===== src/rtl/sim_test_monitor_pkg.sv =====
// Shared types and constants for the riscv-tests run monitor.
package sim_test_monitor_pkg;

    // Encoding doubles as the status output value.
    typedef enum logic [2:0] {
        StHold    = 3'd0,
        StRun     = 3'd1,
        StPass    = 3'd2,
        StFail    = 3'd3,
        StTimeout = 3'd4,
        StWdog    = 3'd5
    } mon_state_e;

    localparam logic [31:0] InstEcall = 32'h0000_0073;
    localparam int unsigned GpPass    = 1;

    // Bits needed to hold values 0..max_val.
    function automatic int unsigned cnt_width(input int unsigned max_val);
        return (max_val < 2) ? 1 : $clog2(max_val + 1);
    endfunction

endpackage


===== src/rtl/sim_test_monitor_sat_counter.sv =====
// Saturating up-counter with synchronous clear; clear wins over increment.
module sim_test_monitor_sat_counter #(
    parameter int unsigned Width = 8
) (
    input  logic             clk,
    input  logic             reset_n,
    input  logic             clr,
    input  logic             inc,
    output logic [Width-1:0] count
);

    logic [Width-1:0] count_q, count_d;

    always_comb begin
        count_d = count_q;
        if (clr) begin
            count_d = '0;
        end else if (inc && (count_q != '1)) begin
            count_d = count_q + 1'b1;
        end
    end

    always_ff @(posedge clk or negedge reset_n) begin
        if (!reset_n) begin
            count_q <= '0;
        end else begin
            count_q <= count_d;
        end
    end

    assign count = count_q;

endmodule


===== src/rtl/sim_test_monitor.sv =====
// Run controller for riscv-tests: sequences core reset, counts cycles/retires,
// detects end-of-test (ECALL, self-loop, timeout, watchdog) and holds a sticky verdict.
module sim_test_monitor
    import sim_test_monitor_pkg::*;
#(
    parameter int unsigned XLEN           = 32,
    parameter int unsigned CNT_W          = 32,
    parameter int unsigned RESET_CYCLES   = 2,
    parameter int unsigned TIMEOUT_CYCLES = 1000,
    parameter int unsigned LOOP_LIMIT     = 4,
    parameter int unsigned WDOG_CYCLES    = 64
) (
    input  logic             clk,
    input  logic             reset_n,
    output logic             core_reset,
    input  logic             retire_valid,
    input  logic [XLEN-1:0]  retire_pc,
    input  logic [31:0]      retire_inst,
    input  logic [XLEN-1:0]  gp_value,
    output logic [CNT_W-1:0] cycle_count,
    output logic [CNT_W-1:0] retire_count,
    output logic             done,
    output logic             pass,
    output logic [2:0]       status,
    output logic [XLEN-1:0]  fail_testnum
);

    localparam int unsigned RstEff = (RESET_CYCLES < 1) ? 1 : RESET_CYCLES;
    localparam int unsigned HoldW  = cnt_width(RstEff);
    localparam int unsigned LoopW  = cnt_width(LOOP_LIMIT);
    localparam int unsigned WdogW  = cnt_width(WDOG_CYCLES);

    localparam logic [HoldW-1:0] HoldLast    = HoldW'(RstEff - 1);
    localparam logic [LoopW-1:0] LoopHit     = LoopW'(LOOP_LIMIT - 2);
    localparam logic [WdogW-1:0] WdogLast    = WdogW'(WDOG_CYCLES - 1);
    localparam logic [CNT_W-1:0] TimeoutLast = CNT_W'(TIMEOUT_CYCLES - 1);

    mon_state_e state_q, state_d;
    logic [XLEN-1:0] last_pc_q;
    logic [XLEN-1:0] fail_testnum_q, fail_testnum_d;

    logic [HoldW-1:0] hold_cnt;
    logic [LoopW-1:0] loop_cnt;
    logic [WdogW-1:0] wdog_cnt;
    logic [CNT_W-1:0] cycle_cnt;
    logic [CNT_W-1:0] retire_cnt;

    logic in_hold, in_run, retire, pc_match;
    logic trig_ecall, trig_loop, trig_timeout, trig_wdog;

    assign in_hold  = (state_q == StHold);
    assign in_run   = (state_q == StRun);
    assign retire   = in_run && retire_valid;
    assign pc_match = (retire_pc == last_pc_q);

    sim_test_monitor_sat_counter #(.Width(HoldW)) u_hold_cnt (
        .clk     (clk),
        .reset_n (reset_n),
        .clr     (1'b0),
        .inc     (in_hold),
        .count   (hold_cnt)
    );

    sim_test_monitor_sat_counter #(.Width(CNT_W)) u_cycle_cnt (
        .clk     (clk),
        .reset_n (reset_n),
        .clr     (1'b0),
        .inc     (in_run),
        .count   (cycle_cnt)
    );

    sim_test_monitor_sat_counter #(.Width(CNT_W)) u_retire_cnt (
        .clk     (clk),
        .reset_n (reset_n),
        .clr     (1'b0),
        .inc     (retire),
        .count   (retire_cnt)
    );

    // Counts repeats beyond the first retire at a given pc.
    sim_test_monitor_sat_counter #(.Width(LoopW)) u_loop_cnt (
        .clk     (clk),
        .reset_n (reset_n),
        .clr     (retire && !pc_match),
        .inc     (retire && pc_match),
        .count   (loop_cnt)
    );

    sim_test_monitor_sat_counter #(.Width(WdogW)) u_wdog_cnt (
        .clk     (clk),
        .reset_n (reset_n),
        .clr     (retire),
        .inc     (in_run && !retire_valid),
        .count   (wdog_cnt)
    );

    assign trig_ecall   = retire && (retire_inst == InstEcall);
    assign trig_loop    = retire && pc_match && (loop_cnt == LoopHit);
    assign trig_timeout = in_run && (cycle_cnt == TimeoutLast);
    assign trig_wdog    = in_run && !retire_valid && (wdog_cnt == WdogLast);

    always_comb begin
        state_d        = state_q;
        fail_testnum_d = fail_testnum_q;
        unique case (state_q)
            StHold: begin
                if (hold_cnt == HoldLast) begin
                    state_d = StRun;
                end
            end
            StRun: begin
                if (trig_ecall || trig_loop) begin
                    if (gp_value == XLEN'(GpPass)) begin
                        state_d = StPass;
                    end else begin
                        state_d        = StFail;
                        fail_testnum_d = gp_value >> 1;
                    end
                end else if (trig_timeout) begin
                    state_d = StTimeout;
                end else if (trig_wdog) begin
                    state_d = StWdog;
                end
            end
            default: begin
                // Terminal verdicts hold until reset_n.
            end
        endcase
    end

    always_ff @(posedge clk or negedge reset_n) begin
        if (!reset_n) begin
            state_q        <= StHold;
            last_pc_q      <= '0;
            fail_testnum_q <= '0;
        end else begin
            state_q        <= state_d;
            fail_testnum_q <= fail_testnum_d;
            if (retire) begin
                last_pc_q <= retire_pc;
            end
        end
    end

    assign core_reset   = in_hold;
    assign done         = !in_hold && !in_run;
    assign pass         = (state_q == StPass);
    assign status       = 3'(state_q);
    assign fail_testnum = fail_testnum_q;
    assign cycle_count  = cycle_cnt;
    assign retire_count = retire_cnt;

endmodule


===== config.mk =====
export PLATFORM = ihp-sg13g2
export DESIGN_NAME = sim_test_monitor
export DESIGN_NICKNAME = d
export VERILOG_FILES = /design/src/rtl/sim_test_monitor_pkg.sv /design/src/rtl/sim_test_monitor_sat_counter.sv /design/src/rtl/sim_test_monitor.sv
export SDC_FILE = /design/constraint.sdc
export NUM_CORES = 1
export LEC_CHECK = 0
export BUFFER_PORTS_ARGS = -buffer_cell sg13g2_buf_2
export CAP_MARGIN = 5
export CORE_AREA = 18 18 179 182
export CTS_CLUSTER_SIZE = 4
export DETAILED_ROUTE_END_ITERATION = 7
export DIE_AREA = 0 0 197 200
export PLACE_DENSITY = 0.86
export SLEW_MARGIN = 10
export SYNTH_ARGS = -nofsm -noshare
export SYNTH_HDL_FRONTEND = slang
export SYNTH_SLANG_ARGS = --single-unit

===== constraint.sdc =====
create_clock -name clk -period 1.6 [get_ports clk]
set_input_delay 0.48 -clock clk [delete_from_list [all_inputs] [get_ports clk]]
set_output_delay 0.48 -clock clk [all_outputs]
set_load 0.005 [all_outputs]

# Yosys cells after proc, flatten, opt, wreduce, memory -nomap -nowiden
# Cells that the tools add are included.
[classes]
addsub = 5
mul = 0
div = 0
n_lt_le_gt_ge = 0
n_eq_ne = 16
shifts = 0
n_mux = 10
bitwise_logic = 1
n_reduce_logical = 25
[op_table]
columns = ["op", "n"]
rows = [
  ["32-bit by 1-bit adder with 32-bit output, second input constant", 2],
  ["32-bit != test, second input constant", 2],
  ["32-bit by 1-bit == test with 1-bit output, second input constant", 1],
  ["32-bit by 10-bit == test with 1-bit output, second input constant", 1],
  ["32-bit == test", 1],
  ["32-bit by 7-bit == test with 1-bit output, second input constant", 1],
  ["3-bit two-way mux", 6],
  ["1-bit logical AND", 14],
  ["7-bit two-way mux", 2],
  ["7-bit by 1-bit adder with 7-bit output, second input constant", 1],
  ["7-bit by 6-bit == test with 1-bit output, second input constant", 1],
  ["7-bit != test, second input constant", 1],
  ["3-bit by 2-bit == test with 1-bit output, second input constant", 2],
  ["3-bit one-hot mux with 2 select lines", 1],
  ["3-bit AND reduction", 2],
  ["2-bit nonzero test", 3],
  ["1-bit logical NOT", 4],
  ["4-bit by 1-bit != test with 1-bit output, second input constant", 1],
  ["3-bit by 1-bit adder with 3-bit output, second input constant", 1],
  ["3-bit by 1-bit == test with 1-bit output, second input constant", 1],
  ["3-bit logical NOT", 1],
  ["3-bit != test, second input constant", 1],
  ["2-bit by 1-bit adder with 2-bit output, second input constant", 1],
  ["2-bit by 1-bit == test with 1-bit output, second input constant", 1],
  ["other kinds (5)", 5],
]
[totals]
regBits = 142
latch_bits = 0
ram_bits = 0
mem_bits_ro = 0
out_inout_bits = 102
mem_count = 0

# Longest topological paths before layout
# Gate-level depths: netlist (run 1).
[depth]
depth_word = 7
mapped_depth = 9
ltp_nobuf = 6

# By module
# Synthesis (run 1) repeated with hierarchy kept, for this count alone.
[hier_totals]
cells_unflattened = 696
area_unflattened_um2 = 13250.6
[by_module_without_submodules]
columns = ["module", "instances", "cells_per_inst", "area_per_inst_um2"]
rows = [
  ["sim_test_monitor_sat_counter at u_cycle_cnt ...", 2, 190, 3155.2],
  ["sim_test_monitor", 1, 256, 5875.0],
  ["sim_test_monitor_sat_counter at u_wdog_cnt", 1, 38, 651.4],
  ["sim_test_monitor_sat_counter at u_loop_cnt", 1, 14, 259.5],
  ["sim_test_monitor_sat_counter at u_hold_cnt", 1, 8, 154.2],
]

# Worst setup path after synthesis (run 1)
# OpenSTA, ideal clock, no wires.
[synth_timing]
path_type = "input to register"
from = "input retire_inst[16]"
to = "register fail_testnum_q[0], in the netlist fail_testnum[0]"
arrival_ps = 1539
path_slack_ps = -60
cell_stages = 8
path_buffers = 2
path_cell_list = "nor4_1 -> nand4_1 -> nor4_1 -> and3_1 -> a21o_1 -> buf_2 -> buf_8 -> mux2_1"
[synth_via]
elab_chain_cells = 4
[synth_rtl]
columns = ["element", "line_no", "text"]
rows = [
  ["from (decl)", "sim_test_monitor.sv:18", "input logic [31:0] retire_inst,"],
  ["32-bit by 7-bit == test with 1-bit output", "sim_test_monitor.sv:97", "assign trig_ecall = retire && (retire_inst == InstEcall);"],
  ["1-bit logical AND", "sim_test_monitor.sv:97", ""],
  ["1-bit logical OR", "sim_test_monitor.sv:112", "if (trig_ecall || trig_loop) begin"],
  ["3-bit AND reduction (no source line)", "--", ""],
  ["to (signal assigned)", "sim_test_monitor.sv:138", "fail_testnum_q <= fail_testnum_d;"],
  ["to (decl)", "sim_test_monitor.sv:40", "logic [XLEN-1:0] fail_testnum_q, fail_testnum_d;"],
]
# Every way passes these cells.
# A chain may end at the register's enable or synchronous reset.

# Final worst setup path (run 1)
[layout_timing]
from = "input gp_value[27]"
to = "register fail_testnum_q[9], in the netlist fail_testnum[9]"
[layout_via]
elab_chain_cells = 3
[layout_rtl]
columns = ["element", "line_no", "text"]
rows = [
  ["from (decl)", "sim_test_monitor.sv:19", "input logic [XLEN-1:0] gp_value,"],
  ["32-bit by 1-bit == test with 1-bit output", "sim_test_monitor.sv:113", "if (gp_value == XLEN'(GpPass)) begin"],
  ["1-bit inverter (no source line)", "--", ""],
  ["3-bit AND reduction (no source line)", "--", ""],
]
# Every way passes these cells.

==> flow_summary.toml, run 1 <==
[floorplan]
die_w_um = 197
taps = 0
fp.dieArea_mm2 = 0.0394
row_count = 43
design.portCount = 201
fp.coreArea_mm2 = 0.0261
dieHeight_um = 200
floorplan.initialDensity = 0.470

[timing]
setup-violations-final = 0
clock.fmax_ghz = 0.670
number_of_endpoints_with_negative_hold_slack_in_the_final_report = 0
slew_violations = 0
final.min_clock_period_ns = 1.49
pins_over_their_fanout_limit = 1
finalWorstSetupSlack_ns = 0.106
worst-slew-pin-transition_ns = 0.308
max-slew-margin-rel = 0.877
skew_ns = 0.00588
final.period_utilization = 0.933
whs_ns = 0.282
grt_setup_unrepaired = "true"

[run_status]
violations = "fanout limit"
outcome = "complete, but fails checks"

[pwr]
seq_power_share = 0.516
p_per_area_mw_per_mm2 = 556
combinationalPowerShare = 0.025
clock_power_share = 0.459
leakagePower_nw = 725
vdd_ir_drop_max_mv = 10.4
switching_share = 0.148
p_int_w = 0.00787
p_switching_w = 0.00137

[drt]
metal3RoutedLength_um = 11400
drc = 0
detail_route.wirelength_um = 26000
via_per_inst = 5.52
avgRoutedWirePerCell_um = 26.5
detailedRoute.firstIterationViolations = 263
drt.antenna.violating_nets = 0
number_of_detailed_routing_iterations_run_before_antenna_repair = 4
vias = 5402
drt-metal2-wl_um = 14400
wl_metal4_um = 185

[critical_path]
crit_path_category = "primary input to flip-flop"
critPathMaxFanout = 7
crit_path_cell_trace = "buf_2 > nor4_1 > and4_1 > nand4_1 > and2_1 > a21o_2 > buf_4 > mux2_1"
timing.reg2reg.worst_path_depth = 6
critical_path.reg2reg.startpoint = "u_cycle_cnt.count[9]"
timing.critical_path.from_type = "primary input"
end_kind = "flip-flop"
cpPeakStageDelay_ns = 0.23
cp_data_arrival_time_ns = 1.74
slowest_stage = "sg13g2_and4_1"
worst_r2r_endpoint = "u_cycle_cnt.count[29]"
required_ns = 1.84
ff2ff_setup_slack_ns = 0.12

[place]
gpl.final_weighted_congestion = 0.634
pre_cts_slack_ns = -0.341
dpl.hpwl_um = 20600
portBuffers = 199
place_inst = 911

[synth]
synthDominantAreaCellType = "sg13g2_dfrbpq_1"
post-synth-top-area-fraction = 0.568
ys_ff_latch = 142
synth_warnings = 1
muxShareOfSynthArea = 0.101
seq_area_frac_synth = 0.568
simple_gate_share_of_the_synthesized_area = 0.166
post_synth_instance_area_mm2 = 0.0123
syn_avg_cell_area_um2 = 20.8
netlist-cell-type-count = 37
area_fraction_in_compound_gates_after_synthesis = 0.0266
netlist_instances = 588
syn_nets = 687
synthXorXnorAreaFrac = 0.103
synth_comb_area_leader = "simple AND/OR/NAND/NOR gates"
yosys-top-cells-area = "sg13g2_dfrbpq_1 (57%), sg13g2_mux2_1 (9.9%), sg13g2_xor2_1 (5.6%)"

[grt]
first_global_vias = 5864
largest_net_degree_at_the_start_of_global_routing = 17
grt_antenna_before_repair = 0
grt_pass1_wl_um = 40100
global_route.usage.total = 0.0886
globalRoute.totalOverflow = 0

[layout]
stdcell_count = 979
commonest_non_fill_non_tap_cell_in_the_layout = "sg13g2_buf_2"
layout_common_cells = "sg13g2_buf_2 (217), sg13g2_dfrbpq_1 (142), sg13g2_buf_1 (128)"
num-nets-final = 1066
area_growth_syn_to_layout_pct = 35.6
post_route_cells_drive_above_1_share = 0.300
antenna_cells_inserted = 0

[clock_network]
max-clock-path-buffers = 3
cts_sinks = 142
tritoncts = "built"
cts.root.buffer_cell = "sg13g2_buf_8"
cts.reportedPaths.clkPinSlew_ns = 0.03
clk_latency_ns = 0.36
cts-buffers-inserted = 49
cts_max_level = 5

[hold_path]
holdCritPathClass = "flip-flop to flip-flop"
timing.hold.worst_path_depth = 1
hold_path.startpoint = "u_hold_cnt.count[1]"
end_point_of_the_worst_hold_path = "u_hold_cnt.count[1]"

[flow_run]
cap_violations = 0
routing by layer:
metal,share of wire,global-route usage,vias to the layer above
Metal4,0.0071,0,0
Metal1,-,-,2959
Metal3,0.44,0.141,48
Metal2,0.55,0.222,2395
Metal5,0,0,-
power by group through the flow:
stage	sequential, W	clock, W	combinational [W]
final	0.00477	0.00424	0.000228
after floorplan	0.00481	0	0.0000300
after global placement	0.00481	0	0.000219
after CTS	0.00477	0.00429	0.000227
after global routing	0.00477	0.00446	0.000248
after detailed placement	0.00481	0	0.000225
registers in the layout (all words and copies together) (netlist names):
signal and cells:
fail_testnum 31, last_pc_q 32, status 3, u_cycle_cnt.count 32, u_hold_cnt.count 2, u_loop_cnt.count 3
u_retire_cnt.count 32, u_wdog_cnt.count 7
critical path, delay by kind of cell:
kind	cells	cell delay, ns
and+or+nand+nor	4	0.75
buffers and inverters	2	0.18
AOI/OAI and AO/OA	1	0.18
muxes	1	0.14
synthesized netlist by cell type, drive strengths merged:
cell type,instances
dfrbpq,142
mux2,68
xor2,47
xnor2,40
nand2,35
nor4,33
nand3,30
inv,29
nand4,29
nor2,28
buf,24
a21oi,13
and4,12
and2,11
nor3,10
o21ai,8
a21o,7
and3,7
a22oi,3
or3,3
nand2b,2
nor2b,2
or4,2
a221oi,1
or2,1
tielo,1
stage by stage:
stage	total power, W	instance area [um2]	utilization	setup TNS [ns]
floorplan	0.00484	12300	-	-0.0961
global placement	0.00503	15000	0.575	-12.43
detailed placement	0.00503	15000	0.575	-11.65
CTS	0.00929	16600	0.635	0
global route	0.00948	16600	0.638	-0.0155
finish	0.00924	16600	0.638	0
area by class of cell:
type	instances	area [um2]
timing repair buffer	352	3000
tie	1	7.26
clock buffer	49	1500
clock inverter	14	76.2
inverter	29	158
fill	1231	9430
multi-input combinational	392	4920
sequential	142	6960
what timing repair did:
item	in CTS	in global routing
resized for setup	0	5
setup buffers	0	5
hold buffers	0	0
setup endpoints to repair	0	49
cell families (layout without fill, tap and decap cells):
family                 count (synthesis)  in the layout
other                                  1              1
flip-flops                           142            142
AO/OA/AOI/OAI                         32             32
XOR/XNOR                              87             87
AND/OR/NAND/NOR                      205            205
multiplexers                          68             68
buffers and inverters                 53            444
how the worst max path moves through the flow:
stage,from,end,slack [ns],depth (start not counted)
finish,gp_value[27],fail_testnum[9],0.11,8
global route,u_cycle_cnt.count[7],u_cycle_cnt.count[29],-0.008,6
CTS,last_pc_q[28],fail_testnum[9],0.02,8
detailed placement,retire_pc[18],fail_testnum[14],-0.34,9
global placement,retire_pc[18],fail_testnum[14],-0.36,9
floorplan,gp_value[13],fail_testnum[0],-0.003,8
No activity file was read; power rests on OpenSTA's default activity.
==> run 2: changes to the inputs <==
--- a/config.mk
+++ b/config.mk
@@ -7,10 +7,12 @@
 export LEC_CHECK = 0
 export BUFFER_PORTS_ARGS = -buffer_cell sg13g2_buf_2
 export CAP_MARGIN = 5
-export CORE_AREA = 18 18 179 182
+export CELL_PAD_IN_SITES_DETAIL_PLACEMENT = 1
+export CELL_PAD_IN_SITES_GLOBAL_PLACEMENT = 1
+export CORE_AREA = 18 18 197 200
 export CTS_CLUSTER_SIZE = 4
 export DETAILED_ROUTE_END_ITERATION = 7
-export DIE_AREA = 0 0 197 200
+export DIE_AREA = 0 0 215 218
 export PLACE_DENSITY = 0.86
 export SLEW_MARGIN = 10
 export SYNTH_ARGS = -nofsm -noshare
==> run 2 against run 1 <==
Against the previous run:
- the run still ends with fanout limit unresolved
- first-iteration DRC count shrank 35%
- sequential power hardly changed
- die area is 19% higher
- largest cell class unchanged
- clock power hardly changed
- cell count grew 1.7%
- critical path type unchanged
- critical path depth up 1
- maximum frequency fell by 1.2%
- final area up 1.4%
- sequential share of layout area is 0.57 points lower
- wire length is 13% higher
==> flow_summary.toml, run 2 (synthesized netlist as in run 1, its figures left out) <==
[clock_network]
cts.root.buffer_cell = "sg13g2_buf_8"
clk_latency_ns = 0.37
cts_sinks = 142
cts.reportedPaths.clkPinSlew_ns = 0.03
tritoncts = "built"
cts_max_level = 5
cts-buffers-inserted = 49
max-clock-path-buffers = 3

[run_status]
outcome = "complete, but fails checks"
violations = "fanout limit"

[place]
portBuffers = 199
dpl_cell_area_mm2 = 0.0151
dpl.hpwl_um = 23800
place_inst = 925
gpl.final_weighted_congestion = 0.597

[timing]
number_of_endpoints_with_negative_hold_slack_in_the_final_report = 0
slew_violations = 0
skew_ns = 0.0165
final.period_utilization = 0.944
pins_over_their_fanout_limit = 1
max-slew-margin-rel = 0.889
tns_ns = 0
worst-slew-pin-transition_ns = 0.278
final.min_clock_period_ns = 1.51
grt_setup_unrepaired = "false"
setup-violations-final = 0
clock.fmax_ghz = 0.662

[layout]
stdcell_count = 996
area_growth_syn_to_layout_pct = 37.5
num-nets-final = 1083
post_route_cells_drive_above_1_share = 0.307
antenna_cells_inserted = 0
layout_common_cells = "sg13g2_buf_2 (221), sg13g2_dfrbpq_1 (142), sg13g2_buf_1 (135)"
commonest_non_fill_non_tap_cell_in_the_layout = "sg13g2_buf_2"
final_cell_area_mm2 = 0.0169
final_core_util = 0.531

[drt]
number_of_detailed_routing_iterations_run_before_antenna_repair = 4
avgRoutedWirePerCell_um = 29.6
detailedRoute.firstIterationViolations = 171
drt-metal2-wl_um = 17000
drc = 0
maxUsedRoutingLayer = "Metal4"
detail_route.wirelength_um = 29500
vias = 5542
wl_metal4_um = 190
via_per_inst = 5.56
metal3RoutedLength_um = 12200
drt.antenna.violating_nets = 0

[grt]
grt_pass1_wl_um = 44900
global_route.usage.total = 0.0834
grt_antenna_before_repair = 0
largest_net_degree_at_the_start_of_global_routing = 17
globalRoute.totalOverflow = 0
first_global_vias = 6163

[floorplan]
row_count = 47
die_w_um = 215
design.portCount = 201
floorplan.initialDensity = 0.386
dieHeight_um = 218
fp.dieArea_mm2 = 0.0469
taps = 0
fp.coreArea_mm2 = 0.0317

[critical_path]
cp_data_arrival_time_ns = 1.76
crit_path_category = "primary input to flip-flop"
timing.critical_path.from_type = "primary input"
timing.reg2reg.worst_path_depth = 7
required_ns = 1.85
end_kind = "flip-flop"
critPathMaxFanout = 7

[pwr]
totalPowerFinal_w = 0.00927
vdd_ir_drop_max_mv = 12.9
p_per_area_mw_per_mm2 = 550
leakagePower_nw = 954

[hold_path]
timing.hold.worst_path_depth = 1
holdCritPathClass = "flip-flop to flip-flop"

[flow_run]
cap_violations = 0
-- run 2: final timing paths --
path	from	end	slack [ns]
max reg2reg	u_cycle_cnt.count[9]	u_cycle_cnt.count[29]	0.09
min reg2reg	u_hold_cnt.count[1]	u_hold_cnt.count[1]	0.29
max	gp_value[27]	fail_testnum[17]	0.09
max in group asynchronous	reset_n	u_cycle_cnt.count[10]	0.78
min in group asynchronous	reset_n	last_pc_q[13]	0.50
min	u_hold_cnt.count[1]	u_hold_cnt.count[1]	0.29
-- run 2: stage by stage --
step	hold WS [ns]	setup WS (ns)
final	0.286	0.0890
after global routing	0.286	0.00145
after CTS	0.286	0.0239
after detailed placement	0.279	-0.406
after global placement	0.269	-0.376
after floorplan	0.263	-0.00320
-- run 2: layout make-up --
cell class / count / area (um2)
multi-input cells: 392 / 4940
inverters: 29 / 160
flip-flops and latches: 142 / 6960
fillers: 2055 / 14900
clock buffers: 49 / 1500
clock inverters: 14 / 76.2
tie cells: 1 / 7.26
repair buffers: 369 / 3210
-- run 2: power by group --
group	switching, W	total, W	internal [W]
Combinational	0.000119	0.000239	0.000120
Clock	0.00127	0.00426	0.00299
Sequential	0.00000191	0.00477	0.00477
-- run 2: worst max-delay path, cell delays in order --
cell	delay, ns
sg13g2_buf_2	0.06
sg13g2_nor4_1	0.15
sg13g2_buf_2	0.12
sg13g2_and4_1	0.17
sg13g2_nand4_1	0.20
sg13g2_and3_1	0.14
sg13g2_a21o_2	0.17
sg13g2_buf_4	0.12
sg13g2_mux2_1	0.14
-- run 2: routing by layer --
| metal | vias up | global-route usage |
|---|---|---|
| Metal5 | - | 0 |
| Metal4 | 0 | 0 |
| Metal3 | 27 | 0.126 |
| Metal2 | 2519 | 0.215 |
| Metal1 | 2996 | - |
-- run 2: repair_timing --
| action | CTS | global route |
|---|---|---|
| pin swaps | 1 | 7 |
| endpoints found under the setup margin | 28 | 44 |
| resized for setup | 4 | 7 |
| setup buffers | 0 | 8 |
| hold buffers | 0 | 0 |
